This run uses the IHP SG13G2 PDK with a modified .lib file. The gates' delay, capacitance and power values were changed, so the results differ from those of the original IHP SG13G2. The other PDK files (.lef, .gds, wire RC) are unchanged.

[config.mk]
export PLATFORM = ihp-sg13g2
export DESIGN_NAME = prio_request_sequencer
export DESIGN_NICKNAME = d
export VERILOG_FILES = /design/src/rtl/prio_request_sequencer_pkg.sv /design/src/rtl/prio_request_sequencer_enc.sv /design/src/rtl/prio_request_sequencer.sv
export SDC_FILE = /design/constraint.sdc
export NUM_CORES = 1
export LEC_CHECK = 0
export BUFFER_PORTS_ARGS = -buffer_cell sg13g2_buf_2
export CAP_MARGIN = 20
export CORE_ASPECT_RATIO = 0.6
export CORE_MARGIN = 20
export CORE_UTILIZATION = 58
export CTS_BUF_LIST = sg13g2_buf_4
export DETAILED_ROUTE_END_ITERATION = 8
export GPL_ROUTABILITY_DRIVEN = 0
export LIB_FILES = /design/modified/sg13g2_stdcell_typ_1p20V_25C.lib
export PLACE_DENSITY = 0.78
export SLEW_MARGIN = 20
export SYNTH_ARGS = -nofsm -noshare
export SYNTH_HDL_FRONTEND = slang
export SYNTH_SLANG_ARGS = --single-unit
[constraint.sdc]
create_clock -name clk -period 3.6 [get_ports clk]
set_input_delay 0.18 -clock clk [delete_from_list [all_inputs] [get_ports clk]]
set_output_delay 0.18 -clock clk [all_outputs]
set_load 0.01 [all_outputs]
[src/rtl/prio_request_sequencer_pkg.sv]
// Shared types and sizing for the priority request sequencer slice.
package prio_seq_pkg;

  localparam int unsigned N_REQ = 256;
  localparam int unsigned IDX_W = 8;

  typedef logic [N_REQ-1:0] req_vec_t;
  typedef logic [IDX_W-1:0] idx_t;

  typedef enum logic [1:0] {
    IDLE    = 2'd0,
    PRESENT = 2'd1,
    GAP     = 2'd2
  } state_t;

endpackage

[src/rtl/prio_request_sequencer_enc.sv]
// 256-to-8 priority encoder, combinational: highest set bit wins, o_valid = any bit set.
module priority_encoder_256to8
  import prio_seq_pkg::*;
(
  input  req_vec_t i_req,
  output idx_t     o_idx,
  output logic     o_valid
);

  always_comb begin
    o_idx   = '0;
    o_valid = 1'b0;
    // Ascending scan: the last hit is the highest set bit.
    for (int unsigned i = 0; i < N_REQ; i++) begin
      if (i_req[i]) begin
        o_idx   = i[IDX_W-1:0];
        o_valid = 1'b1;
      end
    end
  end

endmodule

[src/rtl/prio_request_sequencer.sv]
// Sticky pending register served highest-index-first over valid/ready.
// Optional PRIO_SEQ_OVERRUN_EN adds a sticky collision flag (overrun_flag/overrun_clr).
module prio_request_sequencer
  import prio_seq_pkg::*;
(
`ifdef PRIO_SEQ_OVERRUN_EN
  input  logic           overrun_clr,
  output logic           overrun_flag,
`endif
  input  logic           clk,
  input  logic           rst_n,
  input  req_vec_t       req_in,
  input  logic           req_load,
  output logic           out_valid,
  input  logic           out_ready,
  output idx_t           out_index,
  output logic [IDX_W:0] pending_cnt,
  output logic           busy
);

  function automatic logic [IDX_W:0] popcount(input req_vec_t v);
    logic [IDX_W:0] c;
    c = '0;
    for (int unsigned i = 0; i < N_REQ; i++) c = c + (IDX_W+1)'(v[i]);
    return c;
  endfunction

  state_t         r_state;
  req_vec_t       r_pending;
  logic           r_valid;
  idx_t           r_idx;
  logic [IDX_W:0] r_cnt;
  logic           r_busy;

  idx_t     w_enc_idx;
  logic     w_enc_any;
  logic     w_accept;
  req_vec_t w_clear;
  req_vec_t w_load;
  req_vec_t w_pending_next;

  priority_encoder_256to8 u_enc (
    .i_req   (r_pending),
    .o_idx   (w_enc_idx),
    .o_valid (w_enc_any)
  );

  assign w_accept       = r_valid & out_ready;
  assign w_clear        = w_accept ? (req_vec_t'(1) << r_idx) : '0;
  assign w_load         = req_load ? req_in : '0;
  assign w_pending_next = (r_pending & ~w_clear) | w_load;

  always_ff @(posedge clk or negedge rst_n) begin
    if (!rst_n) begin
      r_state   <= IDLE;
      r_pending <= '0;
      r_valid   <= 1'b0;
      r_idx     <= '0;
      r_cnt     <= '0;
      r_busy    <= 1'b0;
    end else begin
      r_pending <= w_pending_next;
      r_cnt     <= popcount(w_pending_next);
      case (r_state)
        IDLE, GAP: begin
          if (w_enc_any) begin
            r_idx   <= w_enc_idx;
            r_valid <= 1'b1;
            r_busy  <= 1'b1;
            r_state <= PRESENT;
          end else begin
            r_valid <= 1'b0;
            r_busy  <= |w_pending_next;
            r_state <= IDLE;
          end
        end
        PRESENT: begin
          if (w_accept) begin
            r_valid <= 1'b0;
            r_busy  <= |w_pending_next;
            r_state <= GAP;
          end else begin
            r_busy  <= 1'b1;
          end
        end
        default: begin
          r_valid <= 1'b0;
          r_busy  <= |w_pending_next;
          r_state <= IDLE;
        end
      endcase
    end
  end

`ifdef PRIO_SEQ_OVERRUN_EN
  logic r_overrun;
  logic w_collide;

  assign w_collide = req_load & (|(req_in & r_pending & ~w_clear));

  always_ff @(posedge clk or negedge rst_n) begin
    if (!rst_n) r_overrun <= 1'b0;
    else        r_overrun <= w_collide | (r_overrun & ~overrun_clr);
  end

  assign overrun_flag = r_overrun;
`endif

  assign out_valid   = r_valid;
  assign out_index   = r_idx;
  assign pending_cnt = r_cnt;
  assign busy        = r_busy;

endmodule

[ihp-sg13g2_excerpts/config.mk]
# From ihp-sg13g2/config.mk (excerpt)
# The design's config.mk overrides what is set with ?=.
export DONT_USE_CELLS += \
sg13g2_lgcp_1 \
sg13g2_sighold \
sg13g2_slgcp_1 \
sg13g2_dfrbp_2
export IO_PLACER_V ?= Metal2
export IO_PLACER_H ?= Metal3
export CORE_MARGIN ?= 17.5
export PLACE_DENSITY ?= 0.65
export MIN_ROUTING_LAYER    ?= Metal2
export MAX_ROUTING_LAYER    ?= Metal5
[ihp-sg13g2_excerpts/tech.lef]
# From ihp-sg13g2/lef/sg13g2_tech.lef (excerpt)
LAYER Metal2
  TYPE ROUTING ;
  DIRECTION VERTICAL ;
  PITCH 0.48 ;
  WIDTH 0.20 ;
END Metal2
LAYER Metal3
  TYPE ROUTING ;
  DIRECTION HORIZONTAL ;
  PITCH 0.42 ;
  WIDTH 0.20 ;
END Metal3
LAYER Metal4
  TYPE ROUTING ;
  DIRECTION VERTICAL ;
  PITCH 0.48 ;
  WIDTH 0.20 ;
END Metal4
LAYER Metal5
  TYPE ROUTING ;
  DIRECTION HORIZONTAL ;
  PITCH 0.42 ;
  WIDTH 0.20 ;
END Metal5
# From ihp-sg13g2/lef/sg13g2_stdcell.lef (excerpt)
SITE CoreSite
  CLASS CORE ;
  SIZE 0.48 BY 3.78 ;
END CoreSite
[ihp-sg13g2_excerpts/setRC.tcl]
# From ihp-sg13g2/setRC.tcl (excerpt)
# Resistance in kohm and capacitance in pF, per um of wire. Final timing uses extracted values instead.
set_layer_rc -layer Metal2 -resistance 2.53519E-03 -capacitance 1.69121E-04
set_layer_rc -layer Metal3 -resistance 1.54329E-03 -capacitance 1.82832E-04
set_layer_rc -layer Metal4 -resistance 6.31424E-04 -capacitance 1.66454E-04
set_layer_rc -layer Metal5 -resistance 6.84051E-04 -capacitance 8.57431E-05
set_wire_rc -signal -resistance 2.07259E-03 -capacitance 1.73072E-04
set_wire_rc -clock -resistance 2.48603E-03 -capacitance 1.44812E-04
[ihp-sg13g2_excerpts/modified/cells.lib]
/* Modified .lib (not the original IHP SG13G2 values) */
/* An excerpt, not the whole library; the values are the modified ones that the flow read. It holds,
   for a selection of cell families, the type with the most total area after synthesis of run 1.
   Some cells of the worst setup path after layout of run 1 are included. Some of that path's arcs
   have their delay table, with only the index points near the path's slews and loads. Where several
   tables fit an arc's edges, the slowest sets its delay; tables that set no delay on this path are
   left out. The other tables are samples, cut to their first index points. Everything else is left
   out. */
/* /design/modified/sg13g2_stdcell_typ_1p20V_25C.lib (modified) */
library (sg13g2_stdcell_typ_1p20V_25C) {
  delay_model : table_lookup;
  capacitive_load_unit (1,pf);
  leakage_power_unit : "1pW";
  time_unit : "1ns";
  voltage_unit : "1V";
  nom_voltage : 1.2;
  power_lut_template (POWER_7x7ds1) {
    variable_1 : input_transition_time;
    variable_2 : total_output_net_capacitance;
  }
  lu_table_template (TIMING_DELAY_7x7ds1) {
    variable_1 : input_net_transition;
    variable_2 : total_output_net_capacitance;
  }
  power_lut_template (passive_POWER_7x1ds1) {
    variable_1 : input_transition_time;
  }
  cell (sg13g2_a21oi_1) {
    area : 9.072;
    cell_leakage_power : 179.729;
    pin (Y) {
      direction : "output";
      function : "!((A1*A2)+B1)";
    }
    pin (A1) {
      direction : "input";
      capacitance : 0.00280295;
    }
    pin (A2) {
      direction : "input";
      capacitance : 0.00283603;
    }
    pin (B1) {
      direction : "input";
      capacitance : 0.00267681;
    }
  }
  cell (sg13g2_a22oi_1) {
    area : 10.8486;
    pin (Y) {
      direction : "output";
      function : "!((A1*A2)+(B1*B2))";
      timing () {
        related_pin : "B1";
        timing_sense : negative_unate;
        timing_type : combinational;
        when : "(A1 * !A2)";
        cell_rise (TIMING_DELAY_7x7ds1) {
          index_1 ("0.0186, 0.0966, 0.174");
          index_2 ("0.0234, 0.039");
          values ( \
            "0.109785, 0.162102", \
            "0.130632, 0.18311", \
            "0.150588, 0.20349" \
          );
        }
      }
    }
    pin (A1) {
      direction : "input";
      capacitance : 0.00288636;
    }
    pin (A2) {
      direction : "input";
      capacitance : 0.00287899;
    }
    pin (B1) {
      direction : "input";
      capacitance : 0.00282522;
    }
    pin (B2) {
      direction : "input";
      capacitance : 0.00280431;
    }
  }
  cell (sg13g2_and2_1) {
    area : 9.072;
    cell_leakage_power : 170.636;
    pin (X) {
      direction : "output";
      function : "(A*B)";
      timing () {
        related_pin : "A";
        timing_sense : positive_unate;
        timing_type : combinational;
        cell_rise (TIMING_DELAY_7x7ds1) {
          index_1 ("0.0186, 0.0966");
          index_2 ("0.001, 0.0234, 0.039");
          values ( \
            "0.0404415, 0.0824, 0.109059", \
            "0.0600772, 0.102629, 0.129242" \
          );
        }
      }
    }
    pin (A) {
      direction : "input";
      capacitance : 0.00261884;
    }
    pin (B) {
      direction : "input";
      capacitance : 0.0026122;
    }
  }
  cell (sg13g2_buf_1) {
    area : 7.2576;
    cell_leakage_power : 152.237;
    pin (X) {
      direction : "output";
      function : "A";
    }
    pin (A) {
      direction : "input";
      capacitance : 0.00291977;
    }
  }
  cell (sg13g2_buf_2) {
    area : 9.072;
    pin (X) {
      direction : "output";
      function : "A";
      timing () {
        related_pin : "A";
        timing_sense : positive_unate;
        timing_type : combinational;
        cell_fall (TIMING_DELAY_7x7ds1) {
          index_1 ("0.0186, 0.0966");
          index_2 ("0.001, 0.0468");
          values ( \
            "0.0604372, 0.121342", \
            "0.0963554, 0.158548" \
          );
        }
      }
    }
    pin (A) {
      direction : "input";
      capacitance : 0.00337885;
    }
  }
  cell (sg13g2_dfrbpq_1) {
    area : 48.9888;
    cell_leakage_power : 556.462;
    pin (Q) {
      direction : "output";
      function : "IQ";
    }
    pin (CLK) {
      direction : "input";
      capacitance : 0.00329592;
      internal_power () {
        rise_power (passive_POWER_7x1ds1) {
          index_1 ("0.0186, 0.0966");
          values ( \
            "0.00640714, 0.00618309" \
          );
        }
      }
    }
    pin (D) {
      direction : "input";
      capacitance : 0.00168935;
    }
    pin (RESET_B) {
      direction : "input";
      capacitance : 0.00605313;
    }
    ff (IQ,IQN) {
      clear : "RESET_B'";
      clocked_on : "CLK";
      next_state : "D";
    }
  }
  cell (sg13g2_dfrbpq_2) {
    area : 50.8032;
    pin (Q) {
      direction : "output";
      function : "IQ";
      timing () {
        related_pin : "CLK";
        timing_sense : non_unate;
        timing_type : rising_edge;
        cell_fall (TIMING_DELAY_7x7ds1) {
          index_1 ("0.0186, 0.0966, 0.174");
          index_2 ("0.001, 0.0468");
          values ( \
            "0.14678, 0.201669", \
            "0.179848, 0.234673", \
            "0.202125, 0.256946" \
          );
        }
      }
    }
    pin (CLK) {
      direction : "input";
      capacitance : 0.00330708;
    }
    pin (D) {
      direction : "input";
      capacitance : 0.0016937;
    }
    pin (RESET_B) {
      direction : "input";
      capacitance : 0.00610556;
    }
    ff (IQ,IQN) {
      clear : "RESET_B'";
      clocked_on : "CLK";
      next_state : "D";
    }
  }
  cell (sg13g2_inv_1) {
    area : 5.4432;
    cell_leakage_power : 72.4537;
    pin (Y) {
      direction : "output";
      function : "!(A)";
      timing () {
        related_pin : "A";
        timing_sense : negative_unate;
        timing_type : combinational;
        cell_rise (TIMING_DELAY_7x7ds1) {
          index_1 ("0.0186, 0.0966");
          index_2 ("0.001, 0.0234");
          values ( \
            "0.0115162, 0.0475423", \
            "0.0223067, 0.0713322" \
          );
        }
      }
    }
    pin (A) {
      direction : "input";
      capacitance : 0.00301082;
    }
  }
  cell (sg13g2_mux2_1) {
    area : 18.144;
    cell_leakage_power : 549.336;
    pin (X) {
      direction : "output";
      function : "(!S*A0)+(S*A1)";
      timing () {
        related_pin : "A1";
        timing_sense : positive_unate;
        timing_type : combinational;
        cell_fall (TIMING_DELAY_7x7ds1) {
          index_1 ("0.0186, 0.0966");
          index_2 ("0.001, 0.0234");
          values ( \
            "0.0960236, 0.17005", \
            "0.127388, 0.202393" \
          );
        }
      }
    }
    pin (A0) {
      direction : "input";
      capacitance : 0.00269713;
    }
    pin (A1) {
      direction : "input";
      capacitance : 0.00279807;
    }
    pin (S) {
      direction : "input";
      capacitance : 0.0048988;
    }
  }
  cell (sg13g2_nand2_1) {
    area : 7.2576;
    cell_leakage_power : 168.178;
    pin (Y) {
      direction : "output";
      function : "!(A*B)";
      timing () {
        related_pin : "A";
        timing_sense : negative_unate;
        timing_type : combinational;
        cell_rise (TIMING_DELAY_7x7ds1) {
          index_1 ("0.0186, 0.0966");
          index_2 ("0.001, 0.0234, 0.039");
          values ( \
            "0.016357, 0.0625394, 0.0936691", \
            "0.031468, 0.0932494, 0.12549" \
          );
        }
      }
    }
    pin (A) {
      direction : "input";
      capacitance : 0.00372285;
    }
    pin (B) {
      direction : "input";
      capacitance : 0.00384177;
    }
  }
  cell (sg13g2_nor2_1) {
    area : 7.2576;
    cell_leakage_power : 169.164;
    pin (Y) {
      direction : "output";
      function : "!(A+B)";
    }
    pin (A) {
      direction : "input";
      capacitance : 0.00383126;
    }
    pin (B) {
      direction : "input";
      capacitance : 0.00367802;
    }
  }
  cell (sg13g2_nor3_2) {
    area : 16.3296;
    pin (Y) {
      direction : "output";
      function : "!(A+B+C)";
      timing () {
        related_pin : "B";
        timing_sense : negative_unate;
        timing_type : combinational;
        cell_rise (TIMING_DELAY_7x7ds1) {
          index_1 ("0.0186, 0.0966");
          index_2 ("0.001, 0.0468, 0.078");
          values ( \
            "0.053052, 0.220904, 0.333449", \
            "0.0731798, 0.24476, 0.35775" \
          );
        }
      }
    }
    pin (A) {
      direction : "input";
      capacitance : 0.00725721;
    }
    pin (B) {
      direction : "input";
      capacitance : 0.00724727;
    }
    pin (C) {
      direction : "input";
      capacitance : 0.00702053;
    }
  }
  cell (sg13g2_o21ai_1) {
    area : 9.072;
    cell_leakage_power : 196.292;
    pin (Y) {
      direction : "output";
      function : "!((A1+A2)*B1)";
      timing () {
        related_pin : "A2";
        timing_sense : negative_unate;
        timing_type : combinational;
        cell_fall (TIMING_DELAY_7x7ds1) {
          index_1 ("0.0186, 0.0966, 0.174, 0.3294, 0.6408");
          index_2 ("0.001, 0.0234");
          values ( \
            "0.0255596, 0.0868874", \
            "0.0406676, 0.109682", \
            "0.0489263, 0.128474", \
            "0.0586962, 0.158736", \
            "0.0688383, 0.20438" \
          );
        }
      }
      internal_power () {
        related_pin : "B1";
        rise_power (POWER_7x7ds1) {
          index_1 ("0.0186, 0.0966, 0.174");
          index_2 ("0.001, 0.0234");
          values ( \
            "0.00103568, 0.00134975", \
            "0.000941892, 0.00120541", \
            "0.00103257, 0.00111695" \
          );
        }
      }
    }
    pin (A1) {
      direction : "input";
      capacitance : 0.00418072;
    }
    pin (A2) {
      direction : "input";
      capacitance : 0.00414234;
    }
    pin (B1) {
      direction : "input";
      capacitance : 0.00397994;
    }
  }
  cell (sg13g2_or2_1) {
    area : 9.072;
    cell_leakage_power : 264.258;
    pin (X) {
      direction : "output";
      function : "(A+B)";
    }
    pin (A) {
      direction : "input";
      capacitance : 0.0029625;
    }
    pin (B) {
      direction : "input";
      capacitance : 0.00275654;
    }
  }
  cell (sg13g2_or3_1) {
    area : 12.7008;
    pin (X) {
      direction : "output";
      function : "(A+B+C)";
      timing () {
        related_pin : "A";
        timing_sense : positive_unate;
        timing_type : combinational;
        cell_rise (TIMING_DELAY_7x7ds1) {
          index_1 ("0.0966, 0.174");
          index_2 ("0.001, 0.0234");
          values ( \
            "0.0917345, 0.150925", \
            "0.115918, 0.176058" \
          );
        }
      }
    }
    pin (A) {
      direction : "input";
      capacitance : 0.00311308;
    }
    pin (B) {
      direction : "input";
      capacitance : 0.00303316;
    }
    pin (C) {
      direction : "input";
      capacitance : 0.0028837;
    }
  }
  cell (sg13g2_xnor2_1) {
    area : 14.5152;
    cell_leakage_power : 436.278;
    pin (Y) {
      direction : "output";
      function : "!(A^B)";
      timing () {
        related_pin : "A";
        timing_sense : non_unate;
        timing_type : combinational;
        cell_rise (TIMING_DELAY_7x7ds1) {
          index_1 ("0.0186, 0.0966");
          index_2 ("0.001, 0.0234, 0.039");
          values ( \
            "0.0337256, 0.115577, 0.171335", \
            "0.0508014, 0.135521, 0.191505" \
          );
        }
      }
      internal_power () {
        related_pin : "B";
        rise_power (POWER_7x7ds1) {
          index_1 ("0.0186, 0.0966, 0.174");
          index_2 ("0.001, 0.0234");
          values ( \
            "0.00556826, 0.00554512", \
            "0.00533223, 0.00544258", \
            "0.00533613, 0.00545234" \
          );
        }
      }
    }
    pin (A) {
      direction : "input";
      capacitance : 0.00657749;
    }
    pin (B) {
      direction : "input";
      capacitance : 0.00595332;
    }
  }
}
The following results are with the modified .lib, not the original.
Use of the excerpt's cells after synthesis of run 1
{"cell": "dfrbpq_1", "count": 276, "area_um2": 13520.9}
{"cell": "xnor2_1", "count": 322, "area_um2": 4673.9}
{"cell": "o21ai_1", "count": 493, "area_um2": 4472.5}
{"cell": "buf_1", "count": 415, "area_um2": 3011.9}
{"cell": "a21oi_1", "count": 305, "area_um2": 2767.0}
{"cell": "nand2_1", "count": 380, "area_um2": 2757.9}
{"cell": "nor2_1", "count": 286, "area_um2": 2075.7}
{"cell": "inv_1", "count": 362, "area_um2": 1970.4}
{"cell": "and2_1", "count": 165, "area_um2": 1496.9}
{"cell": "a22oi_1", "count": 137, "area_um2": 1486.3}
{"cell": "buf_2", "count": 135, "area_um2": 1224.7}
{"cell": "or2_1", "count": 108, "area_um2": 979.8}
{"cell": "or3_1", "count": 62, "area_um2": 787.4}
{"cell": "mux2_1", "count": 27, "area_um2": 489.9}
{"cell": "nor3_2", "count": 7, "area_um2": 114.3}
{"cell": "other types (25)", "count": 1277, "area_um2": 15678.2}
{"cell": "total", "count": 4757, "area_um2": 57507.7}

Cell delays on the worst setup path of the routed design of run 1
Extracted parasitics: loads include the wires, and delays are computed at the effective capacitance, not at the whole load.
{"block": "layout_launch", "path_kind": "register to register", "launch_clock_arrival_ns": 0.5104}
{"cell": "dfrbpq_2", "pins": "CLK to Q", "edges": "rise to fall", "wire_delay_in_ns": 0.0000, "in_slew_ns": 0.0628, "output_load_pF": 0.0413, "arc_delay_ns": 0.2134, "out_arrival_ns": 0.7238}
{"cell": "buf_2", "pins": "A to X", "edges": "fall to fall", "wire_delay_in_ns": 0.0004, "in_slew_ns": 0.0668, "output_load_pF": 0.0214, "arc_delay_ns": 0.1100, "out_arrival_ns": 0.8341}
{"cell": "buf_1", "pins": "A to X", "edges": "fall to fall", "wire_delay_in_ns": 0.0002, "in_slew_ns": 0.0450, "output_load_pF": 0.0120, "arc_delay_ns": 0.0902, "out_arrival_ns": 0.9246}
{"cell": "buf_1", "pins": "A to X", "edges": "fall to fall", "wire_delay_in_ns": 0.0002, "in_slew_ns": 0.0458, "output_load_pF": 0.0103, "arc_delay_ns": 0.0864, "out_arrival_ns": 1.0111}
{"cell": "nor3_2", "pins": "B to Y", "edges": "fall to rise", "wire_delay_in_ns": 0.0002, "in_slew_ns": 0.0408, "output_load_pF": 0.0452, "arc_delay_ns": 0.2214, "out_arrival_ns": 1.2326}
{"cell": "buf_2", "pins": "A to X", "edges": "rise to rise", "wire_delay_in_ns": 0.0009, "in_slew_ns": 0.2531, "output_load_pF": 0.0109, "arc_delay_ns": 0.1501, "out_arrival_ns": 1.3836}
{"cell": "a21oi_1", "pins": "A1 to Y", "edges": "rise to fall", "wire_delay_in_ns": 0.0002, "in_slew_ns": 0.0420, "output_load_pF": 0.0160, "arc_delay_ns": 0.0662, "out_arrival_ns": 1.4500}
{"cell": "nor3_1", "pins": "C to Y", "edges": "fall to rise", "wire_delay_in_ns": 0.0003, "in_slew_ns": 0.0637, "output_load_pF": 0.0178, "arc_delay_ns": 0.1819, "out_arrival_ns": 1.6322}
{"cell": "o21ai_1", "pins": "A2 to Y", "edges": "rise to fall", "wire_delay_in_ns": 0.0001, "in_slew_ns": 0.2074, "output_load_pF": 0.0096, "arc_delay_ns": 0.0833, "out_arrival_ns": 1.7156}
{"cell": "mux2_1", "pins": "A1 to X", "edges": "fall to fall", "wire_delay_in_ns": 0.0001, "in_slew_ns": 0.0558, "output_load_pF": 0.0088, "arc_delay_ns": 0.1370, "out_arrival_ns": 1.8527}
{"cell": "a22oi_1", "pins": "B1 to Y", "edges": "fall to rise", "wire_delay_in_ns": 0.0001, "in_slew_ns": 0.0502, "output_load_pF": 0.0251, "arc_delay_ns": 0.1236, "out_arrival_ns": 1.9764}
{"cell": "or3_1", "pins": "A to X", "edges": "rise to rise", "wire_delay_in_ns": 0.0008, "in_slew_ns": 0.1386, "output_load_pF": 0.0116, "arc_delay_ns": 0.1330, "out_arrival_ns": 2.1102}
{"cell": "(+11 left out)"}
{"cell": "buf_1", "pins": "A to X", "edges": "rise to rise", "wire_delay_in_ns": 0.0002, "in_slew_ns": 0.0732, "output_load_pF": 0.0083, "arc_delay_ns": 0.0935, "out_arrival_ns": 3.4552}
{"cell": "nor4_2", "pins": "C to Y", "edges": "rise to fall", "wire_delay_in_ns": 0.0001, "in_slew_ns": 0.0434, "output_load_pF": 0.0040, "arc_delay_ns": 0.0333, "out_arrival_ns": 3.4886}
{"cell": "or4_1", "pins": "C to X", "edges": "fall to fall", "wire_delay_in_ns": 0.0000, "in_slew_ns": 0.0470, "output_load_pF": 0.0095, "arc_delay_ns": 0.1814, "out_arrival_ns": 3.6700}
{"cell": "buf_2", "pins": "A to X", "edges": "fall to fall", "wire_delay_in_ns": 0.0001, "in_slew_ns": 0.0531, "output_load_pF": 0.0087, "arc_delay_ns": 0.0867, "out_arrival_ns": 3.7568}
{"cell": "nor3_2", "pins": "C to Y", "edges": "fall to rise", "wire_delay_in_ns": 0.0001, "in_slew_ns": 0.0270, "output_load_pF": 0.0181, "arc_delay_ns": 0.1034, "out_arrival_ns": 3.8603}
{"cell": "nor4_2", "pins": "D to Y", "edges": "rise to fall", "wire_delay_in_ns": 0.0002, "in_slew_ns": 0.1183, "output_load_pF": 0.0124, "arc_delay_ns": 0.0582, "out_arrival_ns": 3.9187}
{"cell": "or4_1", "pins": "A to X", "edges": "fall to fall", "wire_delay_in_ns": 0.0001, "in_slew_ns": 0.0444, "output_load_pF": 0.0061, "arc_delay_ns": 0.1869, "out_arrival_ns": 4.1057}
{"cell": "o21ai_1", "pins": "A2 to Y", "edges": "fall to rise", "wire_delay_in_ns": 0.0001, "in_slew_ns": 0.0438, "output_load_pF": 0.0146, "arc_delay_ns": 0.1075, "out_arrival_ns": 4.2133}
{"cell": "a21oi_2", "pins": "A1 to Y", "edges": "rise to fall", "wire_delay_in_ns": 0.0001, "in_slew_ns": 0.1133, "output_load_pF": 0.0090, "arc_delay_ns": 0.0508, "out_arrival_ns": 4.2642}
{"cell": "o21ai_1", "pins": "A2 to Y", "edges": "fall to rise", "wire_delay_in_ns": 0.0001, "in_slew_ns": 0.0346, "output_load_pF": 0.0104, "arc_delay_ns": 0.0853, "out_arrival_ns": 4.3496}
{"cell": "o21ai_1", "pins": "A2 to Y", "edges": "rise to fall", "wire_delay_in_ns": 0.0001, "in_slew_ns": 0.0903, "output_load_pF": 0.0045, "arc_delay_ns": 0.0502, "out_arrival_ns": 4.3999}
{"cell": "a221oi_1", "pins": "A2 to Y", "edges": "fall to rise", "wire_delay_in_ns": 0.0000, "in_slew_ns": 0.0302, "output_load_pF": 0.0025, "arc_delay_ns": 0.0791, "out_arrival_ns": 4.4791}
{"block": "layout_capture", "arrival_ns": 4.4791, "required_ns": 3.9647, "slack_ns": -0.5144}

The following results are with the modified .lib, not the original.
==> flow_summary.toml, run 1 <==
[grt]
antenna_found_initial = 1
grt_pass1_vias = 39771
grt_max_degree = 9
grt_use_total = 0.225
overflow = 0
grt_pass1_wl_um = 317000

[timing]
layout_setup_ws_ns = -0.514
drv_fanout = 0
fmax_mhz = 243
setup_tns_ns = -2.96
relSlewSlack = 0.761
hold_viol = 0
maxSlewViolCount = 0
rsz0062_at_grt = "yes"
min_period_ns = 4.11
worst_slew_pin_slew_ns = 0.599
post-route-period-util = 1.14
setup_viol = 8
skew_ns = 0.0524

[synthesis]
synth_area_leaders = "dfrbpq_1, xnor2_1, o21ai_1"
ys.warnings.count = 1
syn-num-nets = 5017
syn_inst = 4757
yosysTopAreaCell = "dfrbpq_1"
synth-simple-area-share = 0.294
yosysSeqAreaShare = 0.235
synth_seq_cells = 276
muxShareOfSynthArea = 0.00921
synth_top_area_share = 0.235
synth_comb_area_leader = "simple AND/OR/NAND/NOR gates"
yosysUniqueCellTypes = 40
synthXorXnorAreaFrac = 0.102
synth_ff_type = "dfrbpq_1"
synth_compound_area_frac = 0.215
synth_area_mm2 = 0.0575
synth.avg_cell_area_um2 = 12.1

[clock_network]
clockRootBuffer = "buf_4"
clk_pin_slew_worst_paths_ns = 0.06
max-clock-path-buffers = 3
htree_levels = 3
tritoncts = "built"
cts_buffers = 52
cts_sinks = 276
clk_latency_ns = 0.51

[route]
drt_iter0_drc = 5549
wl_um = 231000
vias = 43678
drc = 0
drt_pre_antenna_iters = 8
avgViaCountPerCell = 7.18
drtAntennaViolNets = 0
wl_per_cell_um = 38.0

[worst_setup_path]
rr_worst_depth = 34
crit_required_ns = 3.96
slowest_delay_ns = 0.22
critical_path.max_fanout = 7
r2r-end = "pending_cnt[7]"
endpoint_kind = "register"
cpMostUsedCell = "o21ai_1"
start_kind = "register"
slowest_stage = "nor3_2"
rrSetupSlack_ns = -0.51
cp_num_buf_inv = 7
crit_family = "simple AND/OR/NAND/NOR gates"
worstPathArrival_ns = 4.48
critPathKind = "register to register"
r2r-start = "out_index[4]"

[outcome]
violations = "setup timing"
status = "finished with violations"

[cells_and_area]
postLayoutCoreUtil = 0.721
drive_above_1_share = 0.112
fin_nets = 6313
n_antenna_cell = 0
synthToLayoutAreaGrowth_pct = 21.2
layout_commonest_cell = "buf_1"
nFillCells = 4702
final_cell_mix = "buf_1, o21ai_1, buf_2"

[min_path]
holdPathStages = 4
min_from = "req_in[216]"
worst_hold_path_type = "input pin to register"
hold_end = "r_pending[216]"

[power_and_ir_drop]
leakage_nw = 3340
vdd.ir_drop.worst_mv = 7.64
finalPower_mw = 7.72
powerDensity_mw_per_mm2 = 111

[placement]
dp_slack_ns = -0.453
hpwlAfterDp_um = 196000
numPortBuffers = 278

[die]
tap_cells = 0
die_area_mm2 = 0.127
die_w_um = 447
core-area_mm2 = 0.0967
rows = 63
initial_core_util = 0.595
die_y_um = 284
boundaryPins = 279

[run]
cap_violations = 0
[power breakdown]
group | switching [mW] | internal [mW]
Combinational | 2.57 | 1.30
Sequential | 0.0783 | 2.29
Clock | 1.01 | 0.467
Total | 3.66 | 4.06
[cells by family (layout without fill, tap and decap cells)]
logic type	after synthesis	after routing
simple gates	1818	1818
compound gates	1203	1203
buf+inv	1027	2357
xor+xnor	404	404
flops	276	276
mux	29	29
[flip-flops by register name, indices dropped and copies added, names as in the netlist]
name and flops:
r_state 1, busy 1, r_pending 256, out_index 8, pending_cnt 9, out_valid 1
[final cells by class]
| type | count | area [µm²] | area share |
|---|---|---|---|
| Sequential cell | 276 | 13500 | 0.194 |
| Clock buffer | 57 | 827 | 0.0119 |
| Clock inverter | 31 | 214 | 0.00307 |
| Multi-Input combinational cell | 3454 | 35800 | 0.514 |
| Timing Repair Buffer | 1905 | 17300 | 0.249 |
| Inverter | 364 | 1980 | 0.0285 |
[cells in the mapped netlist (10+ instances only)]
master    count
and3_1       38
a221oi_1    126
nand3_1     142
o21ai_1     493
buf_8        46
inv_1       362
nand3b_1     24
xor2_1       82
nor3_1      144
or3_1        62
nand2b_1     63
xnor2_1     322
and2_1      165
nor4_1      139
buf_1       415
nand4_1     103
a21o_1      134
or4_1        55
a22oi_1     137
buf_2       135
nand2_1     380
mux2_1       27
and4_1       37
dfrbpq_1    276
nor2_1      286
or2_1       108
nor4_2       10
a21oi_1     305
nor2b_1      43
buf_4        65
[through the flow]
| stage | cell area [µm²] | instances | hold WS, ns |
|---|---|---|---|
| 6_report | 69700 | 6087 | 0.0238 |
| 5_1_grt | 69700 | 6087 | 0.00149 |
| 4_1_cts | 69000 | 6036 | 0.00000636 |
| 3_5_place_dp | 65600 | 5771 | 0.223 |
| 3_3_place_gp | 65600 | 5771 | 0.207 |
| 2_1_floorplan | 57500 | 4757 | 0.200 |
[tightest hold or removal path: stages]
cell and delay [ns]:
buf_2 0.08, nand2_1 0.04, buf_1 0.07, nand2_1 0.09
[routing by layer]
metal   up-vias  wire, µm  global-route usage
Metal1    18992         -                   -
Metal5        -     21700              0.0621
Metal4      996     31300              0.0435
Metal3     4446     99000               0.368
Metal2    19244     79200               0.429
[how the worst max path moves through the flow]
stage                     cells after the start          from  slack, ns             end
final                                        34  out_index[4]      -0.51  pending_cnt[7]
after global routing                         35  out_index[1]      -0.62  pending_cnt[7]
after CTS                                    33  out_index[7]      -0.25  pending_cnt[7]
after detailed placement                     33  out_index[2]      -0.45  pending_cnt[7]
after global placement                       32  out_index[2]      -0.32  pending_cnt[7]
after floorplan                              37  out_index[1]      -0.31  pending_cnt[7]
[timing repair]
item / in CTS / in global routing
setup buffers: 84 / 37
gates cloned: 0 / 0
setup endpoints to repair: 7 / 8
resized for setup: 41 / 31
hold endpoints to repair: 94 / 23
hold buffers: 93 / 23
pin swaps: 61 / 43
(Power assumes the default switching activity.)
==> inputs of run 2 (changes only) <==
--- a/config.mk
+++ b/config.mk
@@ -5,7 +5,7 @@
 export SDC_FILE = /design/constraint.sdc
 export NUM_CORES = 1
 export LEC_CHECK = 0
-export BUFFER_PORTS_ARGS = -buffer_cell sg13g2_buf_2
+export BUFFER_PORTS_ARGS = -buffer_cell sg13g2_buf_1
 export CAP_MARGIN = 20
 export CORE_ASPECT_RATIO = 0.6
 export CORE_MARGIN = 20
The following results are with the modified .lib, not the original.
==> flow_summary.toml, run 2 (synthesis results as in run 1) <==
[timing]
post-route-period-util = 1.16
setup_viol = 7
hold_viol = 0
drv_fanout = 0
layout_setup_ws_ns = -0.570
maxSlewViolCount = 0
relSlewSlack = 0.769
whs_ns = 0.0274
min_period_ns = 4.17
setup_tns_ns = -2.64
worst_slew_pin_slew_ns = 0.580
skew_ns = 0.0388
fmax_mhz = 240
rsz0062_at_grt = "yes"

[grt]
grt_max_degree = 9
grt-busiest-layer = "Metal2"
antenna_found_initial = 0
gr-usage-metal4 = 0.0389
grt_pass1_vias = 39368
grt_pass1_wl_um = 313000
use_metal3 = 0.370
overflow = 0
grt_use_metal2 = 0.428
grt_use_total = 0.222

[placement]
hpwlAfterDp_um = 196000
numPortBuffers = 278

[worst_setup_path]
r2r-end = "pending_cnt[7]"
critical_path.max_fanout = 6
worstPathArrival_ns = 4.54
cpMostUsedCell = "nor4_2"
rrSetupSlack_ns = -0.57
r2r-start = "out_index[1]"
crit_path_start = "out_index[1]"
critPathKind = "register to register"
crit_required_ns = 3.97
endpoint_kind = "register"
start_kind = "register"
slowest_stage = "or3_1"
rr_worst_depth = 34
slowest_delay_ns = 0.22

[cells_and_area]
final_cell_mix = "buf_1, o21ai_1, nand2_1"
fin_nets = 6249
synthToLayoutAreaGrowth_pct = 19.3
largest_reg_flops = 256
regMostFlops = "r_pending"
drive_above_1_share = 0.0657
nFillCells = 4847
layout_commonest_cell = "buf_1"
multi_input_area_mm2 = 0.0358
regArea_mm2 = 0.0135

[clock_network]
tritoncts = "built"
clk_pin_slew_worst_paths_ns = 0.06
htree_levels = 3
cts_buffers = 51
max-clock-path-buffers = 3
clk_latency_ns = 0.49
clockRootBuffer = "buf_4"
cts_sinks = 276

[power_and_ir_drop]
finalPower_mw = 7.79
swShare = 0.474
leakage_nw = 3390
p_switching_mw = 3.69
p_seq_frac = 0.306
combinationalPowerShare = 0.502
powerDensity_mw_per_mm2 = 114
vdd.ir_drop.worst_mv = 9.26
power.internal_mw = 4.09
pwr-share-clk = 0.192

[die]
die_area_mm2 = 0.127
tap_cells = 0
core-area_mm2 = 0.0967
die_w_um = 447
rows = 63
initial_core_util = 0.595
boundaryPins = 279
die_y_um = 284

[outcome]
status = "finished with violations"
violations = "setup timing"

[min_path]
min_from = "req_in[240]"
holdPathStages = 4
hold_end = "r_pending[240]"
worst_hold_path_type = "input pin to register"

[route]
wl_um = 228000
drtAntennaViolNets = 0
drt_pre_antenna_iters = 5
vias = 43261
avgViaCountPerCell = 7.18
wl_per_cell_um = 37.9
drc = 0
drt_iter0_drc = 5345

[run]
cap_violations = 0
-- run 2: layout make-up --
type | count | share of cell area
inverters | 364 | 0.0289
repair buffers | 1842 | 0.236
clock buffers | 57 | 0.0121
flip-flops and latches | 276 | 0.197
multi-input cells | 3454 | 0.523
diodes | 1 | 0.0000794
clock inverters | 31 | 0.00320
-- run 2: routing by layer --
| layer | wire length [µm] | vias to the layer above |
|---|---|---|
| Metal5 | 20800 | - |
| Metal4 | 31600 | 897 |
| Metal2 | 77400 | 19097 |
| Metal1 | - | 18896 |
| Metal3 | 98400 | 4371 |
-- run 2: timing repair --
item | 4_1_cts | 5_1_grt
resized for setup | 32 | 32
setup buffers | 55 | 26
endpoints found under the hold margin | 83 | 29
pin swaps | 70 | 69
hold buffers | 81 | 29
setup endpoints to repair | 7 | 7
-- run 2: how the worst max path moves through the flow --
stage                          end  slack [ns]  depth (start not counted)
detailed placement  pending_cnt[7]       -0.53                         29
global route        pending_cnt[7]       -0.68                         36
finish              pending_cnt[7]       -0.57                         34
CTS                 pending_cnt[7]       -0.33                         32
global placement    pending_cnt[7]       -0.45                         29
floorplan           pending_cnt[7]       -0.31                         37
-- run 2: power groups by stage --
stage | Sequential, mW | Combinational (mW) | Clock, mW
2_1_floorplan | 2.38 | 2.16 | 0
5_1_grt | 2.38 | 4.10 | 1.55
3_3_place_gp | 2.40 | 3.38 | 0
4_1_cts | 2.37 | 3.63 | 1.41
6_report | 2.38 | 3.91 | 1.50
3_5_place_dp | 2.40 | 3.47 | 0
-- run 2: per-stage QoR --
stage	cell area, µm²	setup slack [ns]	std cells	util
after global placement	64800	-0.445	5751	0.671
after detailed placement	64800	-0.532	5752	0.671
final	68600	-0.570	6025	0.709
after global routing	68600	-0.675	6024	0.709
after CTS	67800	-0.330	5973	0.701
after floorplan	57500	-0.309	4757	-
-- run 2: worst max-delay path: cells and delay by family (launching register included) --
kind	cells	cell delay, ns
AO/OA/AOI/OAI	7	0.60
XOR/XNOR	2	0.19
buffers and inverters	6	0.70
flip-flops	1	0.21
multiplexers	1	0.17
AND/OR/NAND/NOR	18	2.19
==> inputs of run 3 (changes only) <==
--- a/config.mk
+++ b/config.mk
@@ -7,9 +7,11 @@
 export LEC_CHECK = 0
 export BUFFER_PORTS_ARGS = -buffer_cell sg13g2_buf_1
 export CAP_MARGIN = 20
+export CELL_PAD_IN_SITES_DETAIL_PLACEMENT = 1
+export CELL_PAD_IN_SITES_GLOBAL_PLACEMENT = 1
 export CORE_ASPECT_RATIO = 0.6
-export CORE_MARGIN = 20
-export CORE_UTILIZATION = 58
+export CORE_MARGIN = 24
+export CORE_UTILIZATION = 44
 export CTS_BUF_LIST = sg13g2_buf_4
 export DETAILED_ROUTE_END_ITERATION = 8
 export GPL_ROUTABILITY_DRIVEN = 0
==> constraint.sdc (replaced) <==
create_clock -name clk -period 3.6 [get_ports clk]
set_input_delay 0.36 -clock clk [delete_from_list [all_inputs] [get_ports clk]]
set_output_delay 0.36 -clock clk [all_outputs]
set_load 0.01 [all_outputs]
The following results are with the modified .lib, not the original.
==> flow_summary.toml, run 3 (synthesis results as in run 1) <==
[outcome]
status = "finished with violations"
violations = "setup timing"

[timing]
hold_viol = 0
worst_slew_pin_slew_ns = 0.581
setup_tns_ns = -2.41
min_period_ns = 4.11
post-route-period-util = 1.14
maxSlewViolCount = 0
whs_ns = 0.0581
layout_setup_ws_ns = -0.507
setup_viol = 7
skew_ns = 0.0350
fmax_mhz = 243
relSlewSlack = 0.768
drv_fanout = 0
rsz0062_at_grt = "yes"

[cells_and_area]
drive_above_1_share = 0.0828
final_area_mm2 = 0.0689
fin_nets = 6316
largest_reg_flops = 256
layout_commonest_cell = "buf_1"
final_cell_mix = "buf_1, o21ai_1, inv_1"
regMostFlops = "r_pending"
synthToLayoutAreaGrowth_pct = 19.9
nFillCells = 10124

[grt]
grt_max_degree = 9
grt_use_total = 0.194
antenna_found_initial = 1
grt_pass1_vias = 41086
overflow = 0
grt_pass1_wl_um = 359000

[clock_network]
clk_pin_slew_worst_paths_ns = 0.07
cts_buffers = 54
clk_latency_ns = 0.52
htree_levels = 3
max-clock-path-buffers = 3
clockRootBuffer = "buf_4"
cts_sinks = 276
tritoncts = "built"

[route]
vias = 43543
drtAntennaViolNets = 0
avgViaCountPerCell = 7.15
drt_pre_antenna_iters = 5
wl_per_cell_um = 43.5
wl_um = 265000
drc = 0
drt_iter0_drc = 4945

[placement]
hpwlAfterDp_um = 227000
numPortBuffers = 278
dpl-instance-area_mm2 = 0.0660

[worst_setup_path]
cp_num_buf_inv = 7
start_kind = "register"
critPathKind = "register to register"
slowest_stage = "dfrbpq_2"
endpoint_kind = "register"
slowest_delay_ns = 0.20
crit_family = "simple AND/OR/NAND/NOR gates"
critical_path.max_fanout = 7
crit_required_ns = 4.02
cpMostUsedCell = "o21ai_1"
worstPathArrival_ns = 4.52

[die]
tap_cells = 0
rows = 73
initial_core_util = 0.447
die_w_um = 515
boundaryPins = 279
core-area_mm2 = 0.129
die_y_um = 328
die_area_mm2 = 0.169

[power_and_ir_drop]
finalPower_mw = 8.03
powerDensity_mw_per_mm2 = 116
vdd.ir_drop.worst_mv = 10.3
leakage_nw = 5260

[run]
cap_violations = 0

[min_path]
worst_hold_path_type = "input pin to register"
-- run 3: cell count changes in the layout (fill, tap and decap cells not counted), sizes merged --
cell / delta
dlygate4sd3: -108
inv: -2
buf: +172
-- run 3: final timing paths --
path	startpoint	endpoint	slack [ns]	cells past startpoint
min in group asynchronous	rst_n	r_pending[253]	0.54	2
setup / recovery	out_index[6]	pending_cnt[7]	-0.51	35
max in group asynchronous	rst_n	r_pending[133]	2.10	5
hold / removal	req_in[173]	r_pending[173]	0.06	3
setup reg to reg	out_index[6]	pending_cnt[7]	-0.51	35
hold reg to reg	r_state[1]	r_state[1]	0.25	1
-- run 3: metal layers --
metal	track usage	wire, µm	up-vias
Metal2	0.388	101000	20346
Metal1	-	-	19020
Metal4	0.0269	27800	656
Metal5	0.0329	16200	-
Metal3	0.333	120000	3521
-- run 3: area by class of cell --
class	count	area (µm²)	share of cell area
timing repair buffer	1906	16400	0.238
sequential	276	13500	0.196
clock buffer	57	827	0.0120
clock inverter	29	183	0.00266
multi-input combinational	3454	36000	0.522
antenna	1	5.44	0.0000790
inverter	364	1990	0.0288
-- run 3: per-stage QoR --
step	utilization	setup WS, ns	std cells
4_1_cts	0.531	-0.337	6044
5_1_grt	0.535	-0.730	6086
3_5_place_dp	0.512	-0.814	5862
6_report	0.535	-0.507	6087
2_1_floorplan	-	-0.355	4757
3_3_place_gp	0.512	-0.581	5862
-- run 3: timing repair --
item,4_1_cts,5_1_grt
hold buffers,0,2
pin swaps,140,125
setup buffers,96,47
gates resized for setup,95,46
hold endpoints to repair,0,2
endpoints found under the setup margin,7,7
-- run 3: report_power, final --
part           switching [mW]  internal, mW
Combinational            2.76          1.36
Clock                    1.06         0.463
Sequential             0.0830          2.29
-- run 3: worst register-to-register path, delay by kind of cell (launching register included) --
family | cells | stage delay [ns]
AOI/OAI and AO/OA | 8 | 0.62
xor gates and xnor gates | 2 | 0.23
buffers and inverters | 7 | 0.78
DFF | 1 | 0.20
muxes | 2 | 0.27
and+or+nand+nor | 16 | 1.91
